===== config.mk =====
export PLATFORM = asap7
export DESIGN_NAME = counter_ctrl_unit_flat
export DESIGN_NICKNAME = d
export VERILOG_FILES = /design/src/rtl/counter_ctrl_unit_if.sv /design/src/rtl/counter_ctrl_unit.sv /design/src/flat_wrapper.sv
export SDC_FILE = /design/constraint.sdc
export NUM_CORES = 1
export LEC_CHECK = 0
export BUFFER_PORTS_ARGS = -buffer_cell BUFx4_ASAP7_75t_R
export CELL_PAD_IN_SITES_DETAIL_PLACEMENT = 1
export CELL_PAD_IN_SITES_GLOBAL_PLACEMENT = 1
export CORE_ASPECT_RATIO = 0.9
export CORE_MARGIN = 1.2
export CORE_UTILIZATION = 49
export CORNER = BC
export CTS_CLUSTER_SIZE = 40
export DETAILED_ROUTE_END_ITERATION = 8
export GPL_TIMING_DRIVEN = 0
export PLACE_DENSITY_LB_ADDON = 0.1
export SYNTH_ARGS = -nofsm -noshare
export SYNTH_HDL_FRONTEND = slang
export SYNTH_SLANG_ARGS = --single-unit

===== constraint.sdc =====
# times in ps, capacitances in fF
create_clock -name clk -period 290 [get_ports clk]
set_clock_uncertainty 10 [all_clocks]
set_input_delay 58 -clock clk [delete_from_list [all_inputs] [get_ports clk]]
set_output_delay 58 -clock clk [all_outputs]
set_load 0.5 [all_outputs]

===== src/rtl/counter_ctrl_unit_if.sv =====
// Button-pulse inputs and counter-control outputs of counter_ctrl_unit.
// master drives the pulses, slave is the control unit.
interface counter_ctrl_unit_if;
  logic       i_run_stop;
  logic       i_clear;
  logic       i_mode;
  logic       o_tick;
  logic       o_clear;
  logic       o_down;
  logic [1:0] o_state;

  modport master (
    output i_run_stop, i_clear, i_mode,
    input  o_tick, o_clear, o_down, o_state
  );

  modport slave (
    input  i_run_stop, i_clear, i_mode,
    output o_tick, o_clear, o_down, o_state
  );
endinterface


===== src/rtl/counter_ctrl_unit.sv =====
// Run/stop/clear FSM, direction register and prescaled
// count-enable tick for the 14-bit up/down counter.
module counter_ctrl_unit #(
  parameter int unsigned CLK_HZ  = 100_000_000,
  parameter int unsigned TICK_HZ = 10
) (
  input  logic               clk,
  input  logic               reset,
  counter_ctrl_unit_if.slave bus
);

  localparam int unsigned DIV = CLK_HZ / TICK_HZ;
  localparam int unsigned PW  = $clog2(DIV);
  localparam logic [PW-1:0] LAST = PW'(DIV - 1);

  typedef enum logic [1:0] {
    ST_STOP  = 2'b00,
    ST_RUN   = 2'b01,
    ST_CLEAR = 2'b10
  } state_t;

  state_t        state_q, state_d;
  logic [PW-1:0] presc_q, presc_d;
  logic          tick_q, tick_d;
  logic          down_q;
  logic          run_hold;

  always_comb begin
    state_d = state_q;
    unique case (state_q)
      ST_STOP: begin
        if (bus.i_clear)         state_d = ST_CLEAR;
        else if (bus.i_run_stop) state_d = ST_RUN;
      end
      ST_RUN: begin
        if (bus.i_clear)         state_d = ST_CLEAR;
        else if (bus.i_run_stop) state_d = ST_STOP;
      end
      ST_CLEAR: state_d = ST_STOP;
      default:  state_d = ST_STOP;
    endcase
  end

  // Leaving RUN freezes the prescaler, so a stop at DIV-1
  // defers the tick to the first cycle after resume.
  assign run_hold = (state_q == ST_RUN) &&
                    (state_d == ST_RUN);

  always_comb begin
    presc_d = presc_q;
    tick_d  = 1'b0;
    if (state_q == ST_CLEAR) begin
      presc_d = '0;
    end else if (run_hold) begin
      if (presc_q == LAST) begin
        presc_d = '0;
        tick_d  = 1'b1;
      end else begin
        presc_d = presc_q + PW'(1);
      end
    end
  end

  always_ff @(posedge clk or posedge reset) begin
    if (reset) begin
      state_q <= ST_STOP;
      presc_q <= '0;
      tick_q  <= 1'b0;
      down_q  <= 1'b0;
    end else begin
      state_q <= state_d;
      presc_q <= presc_d;
      tick_q  <= tick_d;
      down_q  <= down_q ^ bus.i_mode;
    end
  end

  assign bus.o_tick  = tick_q;
  assign bus.o_clear = (state_q == ST_CLEAR);
  assign bus.o_down  = down_q;
  assign bus.o_state = state_q;

endmodule


===== src/flat_wrapper.sv =====
// flat-port wrapper written by rule: the top's interface ports become plain ports
module counter_ctrl_unit_flat 
#(
  parameter int unsigned CLK_HZ  = 100_000_000,
  parameter int unsigned TICK_HZ = 10
)
  (clk, reset, bus_i_run_stop, bus_i_clear, bus_i_mode, bus_o_tick, bus_o_clear, bus_o_down, bus_o_state);
  counter_ctrl_unit_if bus_i ();
  input  logic clk;
  input  logic reset;
  input wire logic [$bits(bus_i.i_run_stop)-1:0] bus_i_run_stop;
  input wire logic [$bits(bus_i.i_clear)-1:0] bus_i_clear;
  input wire logic [$bits(bus_i.i_mode)-1:0] bus_i_mode;
  output wire logic [$bits(bus_i.o_tick)-1:0] bus_o_tick;
  output wire logic [$bits(bus_i.o_clear)-1:0] bus_o_clear;
  output wire logic [$bits(bus_i.o_down)-1:0] bus_o_down;
  output wire logic [$bits(bus_i.o_state)-1:0] bus_o_state;
  assign bus_i.i_run_stop = bus_i_run_stop;
  assign bus_i.i_clear = bus_i_clear;
  assign bus_i.i_mode = bus_i_mode;
  assign bus_o_tick = bus_i.o_tick;
  assign bus_o_clear = bus_i.o_clear;
  assign bus_o_down = bus_i.o_down;
  assign bus_o_state = bus_i.o_state;
  counter_ctrl_unit #(.CLK_HZ(CLK_HZ), .TICK_HZ(TICK_HZ)) u_core (.clk(clk), .reset(reset), .bus(bus_i));
endmodule

After elaboration in Yosys (flattened, before gate mapping)
Index checks and enable logic that the tools add are counted.

Word-level logic and storage cells: 24. Bits of input ports: 5. Register bits: 28.

$add $sub $neg: 1. Equal/unequal tests: 4. Bitwise gates (word level): 1. Reduce and logical (&&, ||, !) cells: 3. Muxes and demuxes: 11.

Operator list (count): two-way mux 24 bit (3); adder 24 x 1 -> 24 bit (second input constant) (1); == test 24 bit (second input constant) (1); two-way mux 2 bit (4); == test 2 x 1 -> 1 bit (second input constant) (2); case mux 2 bit (2 select lines) (1); two-way mux 1 bit (3); == test 2 bit (second input constant) (1); logical NOT 2 bit (1); nonzero test 2 bit (1); logical AND 1 bit (1); XOR 1 bit (1).

Longest topological paths before layout
Gate-level depths: netlist (run 1).

Depth in word-level cells: 7. Gate-level depth with buffers: 7.

Worst setup path before layout (run 1)
No wires, ideal clock.

Kind: register to register. Start point: register u_core.presc_q[2]. End point: register u_core.presc_q[22]. Slack: 73.1 ps. Period minus slack after synthesis: 216.9 ps. Arrival: 192.1 ps. Buffers on the path: 1. Stages on the path, launching flop included: 7. Setup time: 14.8 ps. Path through: DFFASRHQNx1 -> OR4x2 -> OR5x1 -> OR4x1 -> BUFx6f -> OAI21x1 -> AND3x2.

Word-level cells in the longest chain between the ends: 4.

RTL lines: start, declared (line counter_ctrl_unit.sv:23) `logic [PW-1:0] presc_q, presc_d;`; start signal, assigned (line counter_ctrl_unit.sv:72) `presc_q <= presc_d;`; adder 24 x 1 -> 24 bit or == test 24 bit (tied branches) (line counter_ctrl_unit.sv:59, counter_ctrl_unit.sv:55); two-way mux 24 bit * (line counter_ctrl_unit.sv:55) `if (presc_q == LAST) begin`; two-way mux 24 bit * (line counter_ctrl_unit.sv:54) `end else if (run_hold) begin`; two-way mux 24 bit * (line counter_ctrl_unit.sv:52) `if (state_q == ST_CLEAR) begin`.

Mark *: on every way between the ends. The rest lies on a longest branch, timed or not. The select of a mux whose other input is x is not followed. A chain may end at the register's enable or synchronous reset.

Worst setup path in the final report (run 1)
Start point: register u_core.state_q[1] (netlist: u_core.bus.o_state[1]). End point: output bus_o_clear.

Word-level cells in the longest chain between the ends: 1.

RTL lines: start, declared (line counter_ctrl_unit.sv:22) `state_t state_q, state_d;`; start signal, assigned (line counter_ctrl_unit.sv:71) `state_q <= state_d;`; == test 2 bit (line counter_ctrl_unit.sv:79) `assign bus.o_clear = (state_q == ST_CLEAR);`; end, declared (line flat_wrapper.sv:15) `output wire logic [$bits(bus_i.o_clear)-1:0] bus_o_clear;`.

Every way passes these cells.

==> results of run 1 <==
cells in the mapped netlist (all sizes together) (4+ instances only):
cell type,count
OR5,8
OR2,4
BUF,10
AO21,6
DFFASRHQN,28
AND3,16
OR3,13
NAND2,5
OA211,4
OAI21,13
INV,16
AND2,7
OR4,11
power groups by stage:
stage | sequential [mW] | combinational, mW | clock (mW)
final | 0.0928 | 0.0338 | 0.0555
after global routing | 0.0931 | 0.0362 | 0.0617
after CTS | 0.0929 | 0.0341 | 0.0574
after detailed placement | 0.0957 | 0.0340 | 0
after global placement | 0.0953 | 0.0335 | 0
after floorplan | 0.0949 | 0.0223 | 0
worst register-to-register path, stage by stage, from the launching register on:
cell	delay (ps)
DFFASRHQNx1	55
OR4x2	42
OR5x1	35
OR4x1	29
BUFx6f	17
OAI21x1	11
AND3x2	21
worst paths after layout:
kind / from / end / cells past startpoint
worst max-delay path: u_core.bus.o_state[1]$_DFF_PP0_ / bus_o_clear / 5
worst min-delay path: bus_i_clear / u_core.bus.o_state[1]$_DFF_PP0_ / 2
worst max register to register: u_core.presc_q[2]$_DFFE_PP0P_ / u_core.presc_q[16]$_DFFE_PP0P_ / 6
worst min register to register: u_core.presc_q[3]$_DFFE_PP0P_ / u_core.presc_q[3]$_DFFE_PP0P_ / 2
max in group asynchronous: reset / u_core.presc_q[14]$_DFFE_PP0P_ / 2
min in group asynchronous: reset / u_core.presc_q[11]$_DFFE_PP0P_ / 2
logic make-up (layout without fill, tap and decap cells):
logic type	after synthesis	count (layout)	synth area share
buffers and inverters	26	38	0.0707
other	1	28	0.00186
DFF	28	28	0.451
xor gates and xnor gates	5	5	0.0341
AOI/OAI and AO/OA	30	30	0.147
and+or+nand+nor	72	72	0.295
sequential cells by signal, summed over array words and instances, names as in the netlist:
name                cells
u_core.bus.o_state      2
u_core.presc_q         24
u_core.bus.o_down       1
u_core.bus.o_tick       1
routing by layer:
metal | vias up | global-route usage | share of wire
M1 | 631 | - | -
M2 | 952 | 0.151 | 0.41
M3 | 54 | 0.147 | 0.52
M4 | 7 | 0.0132 | 0.055
M5 | 0 | 0.0159 | 0.013
M6 | 0 | 0 | 0
M7 | - | 0 | 0
stage by stage:
step           worst slack (ps)  hold slack (ps)  cell area [um^2]  total power [mW]
2_1_floorplan              73.1             36.5              24.7             0.117
3_3_place_gp               55.9             37.7              27.0             0.129
3_5_place_dp               55.1             39.1              27.0             0.130
4_1_cts                    32.9             24.8              27.2             0.184
5_1_grt                    24.2             23.1              27.2             0.191
6_report                   32.4             24.9              27.2             0.182
final cells by class:
cell class / instances / area [um^2] / area share
multi-input cells: 107 / 11.2 / 0.412
flip-flops and latches: 28 / 10.6 / 0.391
well taps: 46 / 1.34 / 0.0494
tie cells: 28 / 1.22 / 0.0451
plain buffers: 10 / 0.948 / 0.0349
repair buffers: 9 / 0.919 / 0.0338
inverters: 16 / 0.714 / 0.0263
clock buffers: 3 / 0.219 / 0.00805
placed cells by master (no fill, tap or decap), drive strengths merged:
cell type,count
DFFASRHQN,28
TIEHI,28
BUF,22
INV,16
AND3,16
OAI21,13
OR3,13
OR4,11
OR5,8
AND2,7
AO21,6
NAND2,5
OR2,4
OA211,4
NOR2,3
XOR2,3
OA21,3
AND4,2
AND5,2
AOI21,2
XNOR2,2
AOI211,1
AO211,1
NOR3,1
==> results by stage, run 1 <==
Drt:
- The total vias in the final route is 1644.
- The final wirelength is 457 um.
- After detailed routing, the number of vias per cell comes to about 6.7.
- Summed over all nets, wire length on M3 after detailed routing comes to 238 um.
- For this block, the initial DRC count from the detailed router was between 40 and 50.
- For this block, wires on M2 add up to roughly 190 um.
- After detailed routing, the average wire length per cell comes to 1.85 um.
- The first detailed-routing pass ran for 3 iterations.
- In the routed design, unresolved DRC markers number 0.
- After detailed routing, the M4 layer carries 25 um of wire.
- The number of nets still failing antenna checks after routing is 0.

STA:
- The total count of hold-check failures in the final report is 0.
- The clock period could shrink to 258 ps.
- The transition at the pin with the smallest max-transition slack is ~170 ps.
- The number of failing setup endpoints in the final timing report is 0.
- The achievable frequency is just under 4 GHz.
- The number of max-slew violations in the final report is 0.
- Setup repair after global routing left no endpoint under its margin.
- Headroom to the max-slew limit came out at 0.474.
- The final worst-path cycle share is 0.888.
- After routing, the total negative slack on setup checks comes to 0 ps.

Setup path:
- The kind of start point of the critical path is a register.
- At the worst endpoint, the arrival time is around 190 ps.
- Grouping stages by cell kind, the critical path spends the most delay in buffers and inverters.
- The data required time of the worst path is between 200 and 250 ps.
- Along the worst path, the maximum fanout reaches 10.
- The class of the most critical setup path is register to primary output.
- The count of buffer and inverter cells on the critical path is 4.
- The largest stage delay on the critical path is 55 ps.
- The worst setup path is captured at a primary output.
- For flop-to-flop paths, the worst setup slack is 59 ps.
- The signal on the critical path passes through INVx2 > NAND2x1 > BUFx2 > INVx1 > BUFx4.
- The cell at the slowest stage of the critical path is DFFASRHQNx1.

GRT:
- The overall global routing resource usage is 0.0679.
- The maximum number of pins on one net before global-route repair is 29.
- The first global-routing pass estimated 768 um of wire.
- The number of global-route vias before repair was ~1600.
- The global route total overflow is 0.

Clocking:
- The later pin in the worst-skew pair is clocked with a latency of 38 ps.
- The count of clock tree sinks is 28.
- No sink is reached through more buffers than the 2 on the longest clock path.
- After clock tree synthesis, the clock-pin slew on the worst setup and hold paths is approximately 33 ps.
- Clock tree synthesis selected as its root buffer the cell BUFx2.
- TritonCTS built the clock tree.
- Buffers added to address setup during post-CTS repair amount to 0.
- In this run, post-CTS hold repair placed 0 buffers.
- Gates resized during post-CTS repair numbered 0.
- The total clock buffers created by CTS is 3.
- The deepest level of the CTS H-tree is 1.

Yosys:
- The combined area of all synthesized cells is between 20 and 25 um^2.
- In the synthesized netlist the dominant register cell turns out to be DFFASRHQNx1.
- The most area-hungry cell type in the Yosys netlist is DFFASRHQNx1.
- Synthesis produced 162 cells.
- By area the synthesized netlist is led by DFFASRHQNx1 (45%), OAI21x1 (6.4%), AND3x1 (4.8%).
- The mean instance size in the synthesized netlist is 0.145 um^2.
- The top-area cell type share of the netlist area is 0.451.
- For this run, asynchronously set or reset flops after synthesis account for 1.00.
- The unique cell type count in the Yosys netlist is 30.
- For this run, the register share of the synthesized area comes to 0.451.
- For this run, the number of Yosys warnings is 1.
- The synthesized design contains 28 register bits.

Power and ir drop:
- The share of total power in combinational logic is 0.185.
- The share of total power dissipated in sequential elements is 0.510.
- The fraction of power spent switching nets is 0.344.
- The internal power summed over all cells is 0.120 mW.
- The power per unit of standard cell area is 6700 mW/mm^2.
- The leakage component of the power is 12.9 nW.
- The worst-case IR drop observed on VDD is 2.74 mV.
- The clock network fraction of total power is 0.305.
- For this design the total switching power over the nets is between 0.06 and 0.07 mW.

Placement:
- The wire-length estimate of the detail-placed layout is 357 um.
- The placed cell count is 244.
- Routability-driven placement finished with a final weighted congestion of 0.520.
- The total of buffers placed on input and output ports is 9.

Cells and area:
- The final antenna diode count is 0.
- After the last flow step, the layout net total stands at 208.
- For this run, the share of the core covered by cells in the final layout is 0.605.
- The area growth from synthesis to layout is 15.6%.
- The share of layout cells above drive strength 1 is 0.264.
- The number of cells in the finished layout apart from fillers is between 200 and 250.
- After filler insertion, the fill cell instance count of the layout stands at approximately 340.

Floorplan:
- The die height is about 9 um.
- The number of standard-cell rows in the floorplan is 23.
- From left edge to right edge, the die measures ~9.7 um.
- The top-level I/O count is 10.
- The die area is 87.0 um^2.
- The placeable core area is roughly 45 um^2.
- The initial utilization of the core area, before any placement, comes to 0.523.

Status:
- The run finished with clean final reports.

Worst hold path:
- The tightest min-delay check is of the input port to register type.

Flow run:
- The tool flagged a number of max-cap violations equal to 0.
(Power assumes the default switching activity.)
==> inputs of run 2 (changes only) <==
CORE_UTILIZATION = 44   (was 49)
clock period = 210 ps   (was 290 ps; I/O delays follow)
==> results by stage, run 2 (synthesized netlist as in run 1, its figures left out) <==
Clocking:
- The clock transition at the register clock pins on the worst setup and hold paths after CTS came to 34 ps (+2 ps).
- The root cell of the clock tree is BUFx2.
- The largest buffer count on any clock path was 2 (unchanged).
- TritonCTS built the clock tree.
- The total clock buffers created by CTS was 3 (unchanged).
- The worst-skew pair later-pin latency came to 39 ps (about the same).
- The number of hold-repair buffers added at the cts stage is 0 (unchanged).
- The deepest level of the CTS H-tree is 1 (unchanged).
- The count of clock tree sinks is 28 (unchanged).

Setup path:
- The class of the most critical setup path is register to register.
- The largest stage delay on the critical path is 55 ps (about the same).
- The signal on the critical path passes through OR4x2 > BUFx3 > OR3x2 > OR4x1 > NAND2x1 > AND3x1.
- The worst setup path startpoint is u_core.presc_q[0]$_DFFE_PP0P_.
- The end of the worst register-to-register path is u_core.presc_q[8]$_DFFE_PP0P_.
- The cell count of the worst reg-to-reg path is 6 (unchanged).
- The slack of the worst reg-to-reg path is -15 ps (-73 ps).
- The largest fanout on the critical path is 5 (-5).
- The worst reg2reg path startpoint is u_core.presc_q[0]$_DFFE_PP0P_.
- The data arrival at the endpoint of the critical path is 242 ps (+53 ps).
- STA classifies the critical path endpoint as a register.
- The kind of start point of the critical path is a register.
- The critical path ends at u_core.presc_q[8]$_DFFE_PP0P_.
- The data required time of the worst path was 228 ps (+6 ps).
- On the critical path, the stage with the largest delay is an instance of DFFASRHQNx1.

Placement:
- The last weighted congestion value of the routability-driven placer came to 0.529 (+1.8%).
- The worst setup slack before clock tree synthesis is -12.6 ps (-67.7 ps).
- The total of buffers placed on input and output ports is 9 (unchanged).
- The post-DP HPWL came to 350 um (-1.9%).
- The placed cell count came to 248 (+1.6%).

GRT:
- The maximum number of pins on one net before global-route repair is 29 (unchanged).
- The number of global-route vias before repair is 1726 (+6.4%).
- The global route total overflow is 0 (unchanged).
- The overall global routing resource usage was 0.0671 (-0.000766).
- The global-route wire length before repair was 824 um (+7.3%).

Drt:
- The average wire per standard cell is 1.79 um (-3.5%).
- In this run the top signal layer used is M5.
- The M3 layer wire length in the routed design is 251 um (+5.5%).
- The routed wire length on M4 is 30 um (+20%).
- The post-route DRC violation count is 0 (unchanged).
- The via count normalized by instance count is 6.51 (-2.3%).
- The detailed-routing wirelength on M2 is 201 um (+8.1%).
- The violation count after the first detailed-routing iteration came to 44 (+2.3%).
- The number of nets still failing antenna checks after routing is 0 (unchanged).
- The total iterations of the first detailed-routing run is 3 (unchanged).
- The total vias in the final route is 1789 (+8.8%).
- The final wirelength came to 491 um (+7.4%).

STA:
- The number of max-slew violations in the final report is 0 (unchanged).
- The achievable frequency is 4.45 GHz.
- The worst hold-check slack is 8.65 ps (-16.2 ps).
- The worst-case setup margin in the final layout is -14.5 ps (-46.9 ps).
- The number of failing setup endpoints in the final timing report is 15 (+15).
- The total negative setup slack is -124 ps (-124 ps).
- The total count of hold-check failures in the final report is 0 (unchanged).
- The transition at the pin with the smallest max-transition slack is 172 ps (+3.47 ps).
- Of the available clock period, the critical path in the final layout requires 1.07.
- The worst slew margin relative to its limit is 0.463 (-0.0109).
- Setup repair after global routing could not meet its margin everywhere.
- The final critical path time including I/O delays and setup is 225 ps.

Cells and area:
- The number of cells in the finished layout apart from fillers came to 275 (+11%).
- The final antenna diode count is 0 (unchanged).
- Leaving out fill and tap cells, the most frequent cells in the layout are DFFASRHQNx1 (28), TIEHIx1 (28), BUFx3 (24).
- The sequential cell area is 10.6 um^2 (unchanged).
- The number of nets in the final layout is 231 (+11%).
- The multi-input combinational cell area came to 11.3 um^2 (+0.91%).
- The area growth from synthesis to layout is 27.6%.
- The share of layout cells above drive strength 1 is 0.364 (+0.101).
- The flip-flop count of the largest register after layout is 24 (unchanged).
- The number of filler cells placed in the layout is 381 (+11%).
- The register with the most flip-flops is u_core.presc_q.

Power and ir drop:
- The overall power consumption is 0.283 mW (+56%).
- The internal power summed over all cells came to 0.193 mW (+61%).
- The clock network fraction of total power was 0.354 (+0.049).
- The switching power is 0.0906 mW (+45%).
- The share of total power in combinational logic is 0.198 (+0.013).
- The power per unit of standard cell area is 9440 mW/mm^2 (+41%).
- The fraction of power spent switching nets was 0.320 (-0.0237).
- The highest ir drop seen on vdd is 2.47 mV (-9.6%).
- The share of power burned in registers is 0.448 (-0.062).
- The leakage component of the power came to 17.5 nW (+36%).

Floorplan:
- The die height is 9.34 um (+4.0%).
- The placeable core area came to 51.4 um^2 (+14%).
- The number of standard-cell rows in the floorplan is 25 (+8.7%).
- The top-level I/O count is 10 (unchanged).
- The die boundary width is 10.1 um (+4.2%).
- The die area is 94.3 um^2 (+8.4%).
- The initial core utilization is 0.458 (-0.0658).

Flow run:
- The max-capacitance violation count came to 0 (unchanged).

Status:
- The final reports fail on negative setup slack.
- The run finished, with violations left.

Worst hold path:
- The class of the tightest hold or removal check is input port to register.
-- run 2: final cells by class --
| class | instances | share of cell area |
|---|---|---|
| Multi-Input combinational cell | 107 | 0.376 |
| Sequential cell | 28 | 0.354 |
| Timing Repair Buffer | 33 | 0.106 |
| Tap cell | 50 | 0.0486 |
| Tie cell | 28 | 0.0408 |
| Buffer | 9 | 0.0369 |
| Inverter | 16 | 0.0243 |
| Clock buffer | 4 | 0.0131 |
-- run 2: through the flow --
stage	util	area, um^2
floorplan	-	24.7
detailed placement	0.527	27.1
CTS	0.564	29.0
finish	0.584	30.0
global placement	0.527	27.1
global route	0.584	30.0
-- run 2: worst min path at each step --
stage                                                 end  cells past startpoint                     startpoint
final                     u_core.bus.o_state[1]$_DFF_PP0_                      2                    bus_i_clear
after floorplan           u_core.bus.o_state[1]$_DFF_PP0_                      1                    bus_i_clear
after global placement      u_core.presc_q[3]$_DFFE_PP0P_                      2  u_core.presc_q[3]$_DFFE_PP0P_
after detailed placement    u_core.presc_q[3]$_DFFE_PP0P_                      2  u_core.presc_q[3]$_DFFE_PP0P_
after global routing      u_core.bus.o_state[1]$_DFF_PP0_                      2                    bus_i_clear
after CTS                 u_core.bus.o_state[1]$_DFF_PP0_                      2                    bus_i_clear
-- run 2: per-layer routing --
metal	vias to the layer above	GRT usage
M7	-	0
M4	10	0.0122
M5	0	0.0143
M1	678	-
M3	75	0.133
M2	1026	0.165
M6	0	0
-- run 2: worst max-delay path, delay by kind of cell (launching register included) --
kind	cells	cell delay [ps]
buf+inv	1	16
flops	1	55
simple gates	5	132
-- run 2: what timing repair did --
item / in CTS / in global routing
cloned: 0 / 0
setup buffers: 15 / 9
pin swaps: 10 / 16
gates resized for setup: 6 / 9
setup endpoints to repair: 14 / 19
-- run 2: power groups by stage --
| stage | clock [mW] | combinational [mW] | sequential (mW) |
|---|---|---|---|
| 2_1_floorplan | 0 | 0.0308 | 0.131 |
| 3_3_place_gp | 0 | 0.0465 | 0.132 |
| 3_5_place_dp | 0 | 0.0470 | 0.132 |
| 4_1_cts | 0.103 | 0.0520 | 0.127 |
| 5_1_grt | 0.107 | 0.0592 | 0.128 |
| 6_report | 0.100 | 0.0561 | 0.127 |
==> inputs of run 3 (changes only) <==
TNS_END_PERCENT = 5   (was not set)
==> results by stage, run 3 (synthesized netlist as in run 1, its figures left out) <==
Clocking:
- The largest buffer count on any clock path came to 2 (unchanged).
- The root cell of the clock tree is BUFx2.
- The worst-skew pair later-pin latency is 40 ps (about the same).
- TritonCTS built the clock tree.
- The clock transition at the register clock pins on the worst setup and hold paths after CTS is 35 ps (about the same).
- The total clock buffers created by CTS was 3 (unchanged).
- The deepest level of the CTS H-tree came to 1 (unchanged).
- The count of clock tree sinks is 28 (unchanged).

STA:
- The number of max-slew violations in the final report is 0 (unchanged).
- Setup repair after global routing could not meet its margin everywhere.
- The number of failing setup endpoints in the final timing report is 13 (-2).
- The worst slew margin relative to its limit came to 0.458 (-0.00512).
- The final critical path time including I/O delays and setup is 223 ps (-1.83 ps).
- The achievable frequency is 4.49 GHz (+0.82%).
- The worst-case setup margin in the final layout is -12.7 ps (+1.83 ps).
- The final worst-path cycle share is 1.06 (-0.00873).
- The total count of hold-check failures in the final report is 0 (unchanged).
- The total negative setup slack is -100 ps (+23.5 ps).
- The transition at the pin with the smallest max-transition slack is 173 ps (+1.64 ps).

Flow run:
- The max-capacitance violation count is 0 (unchanged).

Setup path:
- The worst register-to-register path begins at u_core.presc_q[1]$_DFFE_PP0P_.
- The largest fanout on the critical path was 7 (+2).
- The most critical setup path has its endpoint at u_core.presc_q[18]$_DFFE_PP0P_.
- The largest stage delay on the critical path is 52 ps (-3 ps).
- The data required time of the worst path is 227 ps (about the same).
- The cell at the slowest stage of the critical path is DFFASRHQNx1.
- In this run the critical register-to-register path is captured at u_core.presc_q[18]$_DFFE_PP0P_.
- The critical path goes through OR4x2 > OR5x1 > OR4x1 > BUFx6f > OAI21x1 > AND3x2.
- In this run the worst setup path begins at u_core.presc_q[1]$_DFFE_PP0P_.
- The worst setup path is launched from a register.
- The slack of the worst reg-to-reg path is -13 ps (+2 ps).
- The data arrival at the endpoint of the critical path is 239 ps (-3 ps).
- The worst setup path is captured at a register.
- By startpoint and endpoint, the worst setup path is classified as register to register.
- The cell count of the worst reg-to-reg path was 6 (unchanged).

Drt:
- The final wirelength came to 476 um (-3.1%).
- The via count normalized by instance count is 6.72 (+3.3%).
- The total vias in the final route came to 1761 (-1.6%).
- The average wire per standard cell was 1.82 um (+1.8%).
- The total iterations of the first detailed-routing run is 3 (unchanged).
- The number of nets still failing antenna checks after routing is 0 (unchanged).
- The violation count after the first detailed-routing iteration came to 81 (+84%).
- The post-route DRC violation count is 0 (unchanged).

Cells and area:
- The final design utilization was 0.556 (-0.0281).
- The number of cells in the finished layout apart from fillers was 262 (-4.7%).
- The final antenna diode count is 0 (unchanged).
- The flip-flop count of the largest register after layout came to 24 (unchanged).
- The area growth from synthesis to layout is 21.5%.
- The number of nets in the final layout is 218 (-5.6%).
- In the layout the commonest cells are DFFASRHQNx1 (28), TIEHIx1 (28), INVx1 (15).
- The share of layout cells above drive strength 1 was 0.311 (-0.0531).
- The register with the most flip-flops in the final layout is u_core.presc_q.

Power and ir drop:
- The internal power summed over all cells came to 0.190 mW (-1.3%).
- The switching power is 0.0930 mW (+2.7%).
- The power per unit of standard cell area was 9910 mW/mm^2 (+5.0%).
- The overall power consumption is 0.283 mW (about the same).
- The leakage component of the power is 14.9 nW (-15%).
- The share of power burned in registers is 0.449 (about the same).
- The clock network fraction of total power is 0.363 (+0.009).
- The share of total power in combinational logic came to 0.188 (-0.010).
- The fraction of power spent switching nets is 0.328 (+0.00857).
- The highest ir drop seen on vdd is 2.46 mV (-0.56%).

GRT:
- The overall global routing resource usage is 0.0657 (-0.00142).
- The global-route wire length before repair was 798 um (-3.2%).
- The global route total overflow was 0 (unchanged).
- The maximum number of pins on one net before global-route repair is 29 (unchanged).
- The number of global-route vias before repair is 1649 (-4.5%).

Floorplan:
- The die area is 94.3 um^2 (unchanged).
- The die height is 9.34 um (unchanged).
- The number of standard-cell rows in the floorplan is 25 (unchanged).
- The die boundary width is 10.1 um (unchanged).
- The placeable core area is 51.4 um^2 (unchanged).
- The top-level I/O count is 10 (unchanged).
- The initial core utilization is 0.458 (unchanged).

Worst hold path:
- The worst hold path belongs to the class input port to register.
- The worst hold path stage count is 2 (unchanged).

Placement:
- The total of buffers placed on input and output ports is 9 (unchanged).
- The post-DP HPWL came to 346 um (-1.2%).
- The last weighted congestion value of the routability-driven placer is 0.523 (-1.2%).
- The placed cell count came to 248 (unchanged).

Status:
- The final reports fail on negative setup slack.
- The run finished, with violations left.
-- run 3: layout make-up --
type	count	area [um^2]
Tap cell	50	1.46
Timing Repair Buffer	19	1.79
Fill cell	373	22.8
Inverter	16	0.714
Tie cell	28	1.22
Clock buffer	4	0.394
Multi-Input combinational cell	107	11.3
Buffer	10	1.11
Sequential cell	28	10.6
-- run 3: worst min path at each step --
stage	startpoint	to	slack, ps
floorplan	bus_i_clear	u_core.bus.o_state[1]$_DFF_PP0_	33
global placement	u_core.presc_q[3]$_DFFE_PP0P_	u_core.presc_q[3]$_DFFE_PP0P_	38
detailed placement	u_core.presc_q[3]$_DFFE_PP0P_	u_core.presc_q[3]$_DFFE_PP0P_	38
CTS	bus_i_clear	u_core.bus.o_state[1]$_DFF_PP0_	7
global route	bus_i_clear	u_core.bus.o_state[1]$_DFF_PP0_	4
finish	bus_i_clear	u_core.bus.o_state[1]$_DFF_PP0_	8
-- run 3: what timing repair did --
item	4_1_cts	5_1_grt
endpoints found under the setup margin	16	18
resized for setup	7	1
pin swaps	11	11
hold endpoints to repair	0	0
setup buffers	5	5
hold buffers	0	0
-- run 3: critical path, delay by kind of cell, from the launching register on --
family	cells	cell delay [ps]
compound gates	1	9
buf+inv	1	16
flops	1	52
simple gates	4	121
-- run 3: routing by layer --
layer  up-vias  wire length, um  global-route usage
M1         652                -                   -
M2        1015              197               0.157
M3          82              240               0.130
M4          12               27              0.0118
M5           0               11              0.0192
M6           0                0                   0
M7           -                0                   0
-- run 3: power by group through the flow --
stage	Clock, mW	Sequential, mW	Combinational (mW)
2_1_floorplan	0	0.131	0.0308
3_3_place_gp	0	0.132	0.0464
3_5_place_dp	0	0.132	0.0479
4_1_cts	0.106	0.127	0.0518
5_1_grt	0.112	0.128	0.0565
6_report	0.103	0.127	0.0533
-- run 3: stage by stage --
step / worst slack (ps) / instance area, um^2 / hold WS, ps
floorplan: -3.81 / 24.7 / 33.5
finish: -12.7 / 28.6 / 7.76
CTS: -14.9 / 28.1 / 6.67
global route: -17.9 / 28.6 / 4.40
detailed placement: -11.2 / 27.1 / 38.3
global placement: -10.0 / 27.1 / 37.7
